$ cat src/rtl/regfile_fwd_if.sv
// Register-file bus: WB write port, EX/MEM forwarding sources, two read ports
// and the load-use stall request. The pipeline drives it as master; the
// register file is the slave.
interface regfile_fwd_if #(
    parameter int DATA_W = 32,
    parameter int ADDR_W = 5
) ();
    logic              we;
    logic [ADDR_W-1:0] waddr;
    logic [DATA_W-1:0] wdata;
    logic              ex_we;
    logic [ADDR_W-1:0] ex_waddr;
    logic [DATA_W-1:0] ex_wdata;
    logic              ex_is_load;
    logic              mem_we;
    logic [ADDR_W-1:0] mem_waddr;
    logic [DATA_W-1:0] mem_wdata;
    logic              re1;
    logic [ADDR_W-1:0] raddr1;
    logic              re2;
    logic [ADDR_W-1:0] raddr2;
    logic [DATA_W-1:0] rdata1;
    logic [DATA_W-1:0] rdata2;
    logic              stallreq;

    modport master (
        output we, waddr, wdata,
        output ex_we, ex_waddr, ex_wdata, ex_is_load,
        output mem_we, mem_waddr, mem_wdata,
        output re1, raddr1, re2, raddr2,
        input  rdata1, rdata2, stallreq
    );

    modport slave (
        input  we, waddr, wdata,
        input  ex_we, ex_waddr, ex_wdata, ex_is_load,
        input  mem_we, mem_waddr, mem_wdata,
        input  re1, raddr1, re2, raddr2,
        output rdata1, rdata2, stallreq
    );
endinterface

$ cat src/rtl/regfile_fwd.sv
// 32x32 register file with EX > MEM > WB forwarding on both read ports and a
// load-use stall request. Register 0 is hardwired to zero.
module regfile_fwd #(
    parameter int DATA_W = 32,
    parameter int ADDR_W = 5
) (
    input  logic         clk,
    input  logic         rst,
    regfile_fwd_if.slave bus
);
    localparam int DEPTH = 2 ** ADDR_W;

    logic [DATA_W-1:0] regs [DEPTH];

    // Youngest matching in-flight result wins; r0 and disabled ports read zero.
    function automatic logic [DATA_W-1:0] operand(input logic              re,
                                                  input logic [ADDR_W-1:0] raddr);
        logic [DATA_W-1:0] val;
        val = '0;
        if (!re || raddr == '0)
            val = '0;
        else if (bus.ex_we && bus.ex_waddr == raddr)
            val = bus.ex_wdata;
        else if (bus.mem_we && bus.mem_waddr == raddr)
            val = bus.mem_wdata;
        else if (bus.we && bus.waddr == raddr)
            val = bus.wdata;
        else
            val = regs[raddr];
        return val;
    endfunction

    // Storage: async clear, WB write on the rising edge, r0 never written.
    always_ff @(posedge clk or posedge rst) begin
        if (rst) begin
            for (int i = 0; i < DEPTH; i++)
                regs[i] <= '0;
        end else if (bus.we && bus.waddr != '0) begin
            regs[bus.waddr] <= bus.wdata;
        end
    end

    // Operand mux and stall detect; everything is forced quiet while in reset
    // so forwarding sources cannot leak through before the pipeline restarts.
    always_comb begin
        bus.rdata1   = '0;
        bus.rdata2   = '0;
        bus.stallreq = 1'b0;
        if (!rst) begin
            bus.rdata1   = operand(bus.re1, bus.raddr1);
            bus.rdata2   = operand(bus.re2, bus.raddr2);
            bus.stallreq = bus.ex_is_load && bus.ex_we && (bus.ex_waddr != '0) &&
                           ((bus.re1 && bus.raddr1 == bus.ex_waddr) ||
                            (bus.re2 && bus.raddr2 == bus.ex_waddr));
        end
    end
endmodule

$ cat src/flat_wrapper.sv
// flat-port wrapper written by rule: the top's interface ports become plain ports
module regfile_fwd_flat 
#(
    parameter int DATA_W = 32,
    parameter int ADDR_W = 5
)
  (clk, rst, bus_we, bus_waddr, bus_wdata, bus_ex_we, bus_ex_waddr, bus_ex_wdata, bus_ex_is_load, bus_mem_we, bus_mem_waddr, bus_mem_wdata, bus_re1, bus_raddr1, bus_re2, bus_raddr2, bus_rdata1, bus_rdata2, bus_stallreq);
  regfile_fwd_if #(.DATA_W(DATA_W), .ADDR_W(ADDR_W)) bus_i ();
  input  logic clk;
  input  logic rst;
  input wire logic [$bits(bus_i.we)-1:0] bus_we;
  input wire logic [$bits(bus_i.waddr)-1:0] bus_waddr;
  input wire logic [$bits(bus_i.wdata)-1:0] bus_wdata;
  input wire logic [$bits(bus_i.ex_we)-1:0] bus_ex_we;
  input wire logic [$bits(bus_i.ex_waddr)-1:0] bus_ex_waddr;
  input wire logic [$bits(bus_i.ex_wdata)-1:0] bus_ex_wdata;
  input wire logic [$bits(bus_i.ex_is_load)-1:0] bus_ex_is_load;
  input wire logic [$bits(bus_i.mem_we)-1:0] bus_mem_we;
  input wire logic [$bits(bus_i.mem_waddr)-1:0] bus_mem_waddr;
  input wire logic [$bits(bus_i.mem_wdata)-1:0] bus_mem_wdata;
  input wire logic [$bits(bus_i.re1)-1:0] bus_re1;
  input wire logic [$bits(bus_i.raddr1)-1:0] bus_raddr1;
  input wire logic [$bits(bus_i.re2)-1:0] bus_re2;
  input wire logic [$bits(bus_i.raddr2)-1:0] bus_raddr2;
  output wire logic [$bits(bus_i.rdata1)-1:0] bus_rdata1;
  output wire logic [$bits(bus_i.rdata2)-1:0] bus_rdata2;
  output wire logic [$bits(bus_i.stallreq)-1:0] bus_stallreq;
  assign bus_i.we = bus_we;
  assign bus_i.waddr = bus_waddr;
  assign bus_i.wdata = bus_wdata;
  assign bus_i.ex_we = bus_ex_we;
  assign bus_i.ex_waddr = bus_ex_waddr;
  assign bus_i.ex_wdata = bus_ex_wdata;
  assign bus_i.ex_is_load = bus_ex_is_load;
  assign bus_i.mem_we = bus_mem_we;
  assign bus_i.mem_waddr = bus_mem_waddr;
  assign bus_i.mem_wdata = bus_mem_wdata;
  assign bus_i.re1 = bus_re1;
  assign bus_i.raddr1 = bus_raddr1;
  assign bus_i.re2 = bus_re2;
  assign bus_i.raddr2 = bus_raddr2;
  assign bus_rdata1 = bus_i.rdata1;
  assign bus_rdata2 = bus_i.rdata2;
  assign bus_stallreq = bus_i.stallreq;
  regfile_fwd #(.DATA_W(DATA_W), .ADDR_W(ADDR_W)) u_core (.clk(clk), .rst(rst), .bus(bus_i));
endmodule
$ cat config.mk
export PLATFORM = ihp-sg13g2
export DESIGN_NAME = regfile_fwd_flat
export DESIGN_NICKNAME = d
export VERILOG_FILES = /design/src/rtl/regfile_fwd_if.sv /design/src/rtl/regfile_fwd.sv /design/src/flat_wrapper.sv
export SDC_FILE = /design/constraint.sdc
export NUM_CORES = 2
export LEC_CHECK = 0
export CAP_MARGIN = 10
export CORE_ASPECT_RATIO = 1.75
export CORE_UTILIZATION = 65
export DETAILED_ROUTE_END_ITERATION = 8
export DONT_BUFFER_PORTS = 1
export GPL_TIMING_DRIVEN = 0
export HOLD_SLACK_MARGIN = 0.12
export PLACE_DENSITY_LB_ADDON = 0.3
export SKIP_LAST_GASP = 1
export SLEW_MARGIN = 20
export SYNTH_ARGS = -nofsm -noshare
export SYNTH_HDL_FRONTEND = slang
export SYNTH_SLANG_ARGS = --single-unit
$ cat constraint.sdc
create_clock -name clk -period 45.5 [get_ports clk]
set_input_delay 9.1 -clock clk [delete_from_list [all_inputs] [get_ports clk]]
set_output_delay 9.1 -clock clk [all_outputs]
set_load 0.1 [all_outputs]
# Yosys cells after proc, flatten, opt, wreduce, memory -nomap -nowiden
# Index checks and enable logic that the tools add are counted.
# word_totals
input_bits	129
register_bits	1024
output_inout_bits	65
# classes
mux	20
n_reduce_logical	22
n_eq_ne	8
magnitude_cmp	4
n_bitwise	3
# op_table
op	count
$bwmux 1024	1
$mux 32	15
$bmux 32 s5	2
$demux 32 s5	1
$eq 5x5->1	8
$ge 6x6->1 const B	3
$not 5->6	3
$logic_and 1x1->1	13
$logic_not 5->1	2
$reduce_bool 5->1	2
$lt 6x1->1 const B	1
$logic_or 1x1->1	3
$logic_not 1->1	2
$mux 1	1

# Depth between registers and ports, before layout
# depth
word_depth	9
mapped_depth	11
ltp_nobuf	6

# Worst setup path before layout
# No wires, ideal clock.
# synth_timing
path_kind	input to output
startpoint	in rst
endpoint	out bus_rdata1[24]
path_buffers	2
setup_slack_ns	10.242
cell_stages	5
t_arrival_ns	26.158
path_cell_list	inv_1 > nand3_1 > buf_2 > buf_4 > nor4_1
# synth_between
elab_chain_cells	1
# synth_lines
item	line_no	source
start, declared	flat_wrapper.sv:10	input logic rst;
$mux 32	regfile_fwd.sv:49	if (!rst) begin
end, declared	flat_wrapper.sv:25	output wire logic [$bits(bus_i.rdata1)-1:0] bus_rdata1;
# Every way passes these cells.

# Worst setup path in the final report
# layout_timing
startpoint	in bus_raddr2[0]
endpoint	out bus_rdata2[20]
# layout_between
elab_chain_cells	9
elab_cells_between_ends	17
cone_classes	eq/ne (3); mux (8); bitwise (1); reduce/logical (5)
# layout_lines
item	line_no	source
start, declared	flat_wrapper.sv:24	input wire logic [$bits(bus_i.raddr2)-1:0] bus_raddr2;
$not 5->6 (implied by the code)	regfile_fwd.sv:29	val = regs[raddr];
$bmux 32 s5	regfile_fwd.sv:29	
$mux 32 (implied by the code) (2 in series)	regfile_fwd.sv:29	
$mux 32	regfile_fwd.sv:26	else if (bus.we && bus.waddr == raddr)
$mux 32	regfile_fwd.sv:24	else if (bus.mem_we && bus.mem_waddr == raddr)
$mux 32	regfile_fwd.sv:22	else if (bus.ex_we && bus.ex_waddr == raddr)
$mux 32 (*)	regfile_fwd.sv:20	if (!re || raddr == '0)
$mux 32 (*)	regfile_fwd.sv:49	
end, declared	flat_wrapper.sv:26	output wire logic [$bits(bus_i.rdata2)-1:0] bus_rdata2;
# Mark *: on every way between the ends. The rest lies on a longest branch, timed or not. The select of a mux whose other input is x is not followed.

==> metrics.cfg <==
[status]
status = finished, violations left
violations = fanout limit

[drt]
num_vias = 51500
wl_metal2_um = 144000
drc_errors = 0
drt_wl_total_um = 427000
first_iter_violations = 9174
wl_metal3_um = 152000
routedWlPerCell_um = 86.9
route.metal4.wl_um = 108000
drt_pass1_iterations = 8
ant_nets = 0
viasPerCell = 10.5

[layout]
layout.nets = 5038
layout_common_cells = mux2_1 (1082), dfrbpq_1 (992), buf_1 (753), mux4_1 (491), o21ai_1 (203)
diodes = 0
largest_reg_flops = 992
final_common_cell = mux2_1
top_regs = u_core.regs x992
area_delta_synth_final_pct = 11.9
drive_gt1_frac = 0.112
top_register = u_core.regs
fin_cells = 4911

[synth]
ys_ff_latch = 992
yosys.area.top_type_share = 0.471
synth_nets = 4276
ys.flop_type = dfrbpq_1
synth_area_leaders = dfrbpq_1 (47%), mux2_1 (19%), mux4_1 (18%)
synth_cell_types = 35
synth_area_leader_cell = dfrbpq_1
ys_seq_area_frac = 0.471
synth.avg_cell_area_um2 = 24.9
synthCells = 4147
synthesis.area_um2 = 103000
yosysWarnings = 1

[sta]
grt_setup_unrepaired = no
fin_setup_tns_ns = 0
setup_viol_count_final = 0
hold_viol = 0
period_share = 0.518
final_max_slew_viol_count = 0
worstMarginPinSlew_ns = 1.79
fin_skew_ns = 0
slew_headroom = 0.287
drv_fanout = 1
period_needed_ns = 23.57
clock.fmax_mhz = 42.4

[min_path]
hold-path-cell-count = 2
min_to = u_core.regs[389]
hold_path.class = reg -> reg
hold_start = u_core.regs[389]

[floorplanning]
nWellTaps = 0
initial_core_util = 0.653
die_w_um = 336
num_rows = 139
core_um2 = 158000
die_h_um = 562
ios = 194
dieArea_um2 = 189000

[clocking]
cts_setup_buffers = 0
cts_hold_buf = 0
clock-sinks = 992
worstSkewPairLatency_ns = 0.41
cts-htree-levels = 5
cts_buffer_depth = 4
cts-root-buf = buf_16
post_cts_resize_count = 0
tritoncts = built
clk_pin_slew_ns = 0.02
cts_buffers = 173

[critical_path]
r2r_cells = 2
crit_type = in -> out
worst-r2r-setup-slack_ns = 44.97
cp.required_ns = 36.40
arrival_ns = 14.47
crit_path_frequent_cell = buf_1
end_kind = output port
cp_slowest_stage_delay_ns = 1.09
path_cells = buf_8, buf_1, buf_8, buf_1, buf_8, buf_1, buf_4, buf_1, buf_2, buf_1, o21ai_1, o21ai_1, o21ai_1, a221oi_1
r2r-start = u_core.regs[921]
timing.rr.end = u_core.regs[921]
cpMaxStageDelayCell = a221oi_1
worstPathMaxFanout = 8
cp-start-kind = input pin

[power]
p_leak_nw = 3660
irDropWorstVdd_mv = 1.26
cellPowerDensity_nw_per_um2 = 24.3

[place]
place_inst = 4734
numPortBuffers = 0
gp_congestion = 0.790
hpwl_um = 338000

[global_route]
grt_max_degree = 17
grt_pass1_wl_um = 537000
overflow = 0
grt_pass1_vias = 44800
antenna_found_initial = 3
grt.total_usage = 0.282

[run]
max_cap_viol_count = 0

power by group:
| group | internal, mW | switching [mW] | total [mW] |
|---|---|---|---|
| registers | 1.40 | 0.0979 | 1.50 |
| logic | 0.219 | 0.224 | 0.443 |
| clock network | 0.566 | 0.292 | 0.860 |
final cells by class:
class	count	area [µm²]
plain buffers	533	6190
clock buffers	177	8030
fillers	6007	42600
inverters	57	312
multi-input cells	2565	48100
flip-flops and latches	992	48600
repair buffers	587	4260
cell families after synthesis:
logic type	synth area share
DFF	0.471
AOI/OAI and AO/OA	0.0478
xor gates and xnor gates	0.00422
buffers and inverters	0.0630
muxes	0.371
and+or+nand+nor	0.0428
metrics by stage:
step           worst slack, ns  area, µm²  hold slack [ns]  total power [mW]  utilization
2_1_floorplan            10.24     103000            0.272              1.83            -
3_3_place_gp              4.71     103000            0.281              1.99        0.653
3_5_place_dp             22.27     107000            0.288              1.91        0.680
4_1_cts                  22.26     116000            0.294              2.75        0.731
5_1_grt                  22.06     116000            0.313              2.82        0.731
6_report                 21.93     116000            0.295              2.80        0.731
worst max-delay path: cells and delay by family:
family | cells | cell delay [ns]
buffers and inverters | 10 | 3.46
AO/OA/AOI/OAI | 4 | 1.85
layer usage:
layer,track usage,part of all wire,vias up
Metal3,0.378,0.36,6515
Metal2,0.540,0.34,24400
Metal4,0.211,0.25,1902
Metal5,0.0288,0.053,-
Metal1,-,-,18700
synthesized netlist by cell type, types with 27 or more instances:
cell / number
o21ai_1: 203
nor2b_1: 27
nand2b_1: 44
nor2_1: 85
dfrbpq_1: 992
mux4_1: 491
buf_1: 166
a221oi_1: 96
nand2_1: 146
inv_1: 56
mux2_1: 1082
a21oi_1: 53
nor3_1: 38
a22oi_1: 88
buf_2: 200
buf_4: 92
nand3_1: 50
buf_8: 72
how the worst max path moves through the flow:
| stage | from | to | slack [ns] | cells past startpoint |
|---|---|---|---|---|
| 2_1_floorplan | rst | bus_rdata1[24] | 10.24 | 5 |
| 3_3_place_gp | rst | bus_stallreq | 4.71 | 3 |
| 3_5_place_dp | bus_raddr2[0] | bus_rdata2[16] | 22.27 | 14 |
| 4_1_cts | bus_raddr2[0] | bus_rdata2[16] | 22.26 | 14 |
| 5_1_grt | bus_raddr2[0] | bus_rdata2[16] | 22.06 | 14 |
| 6_report | bus_raddr2[0] | bus_rdata2[20] | 21.93 | 14 |
Power figures use the tool's default switching activity.
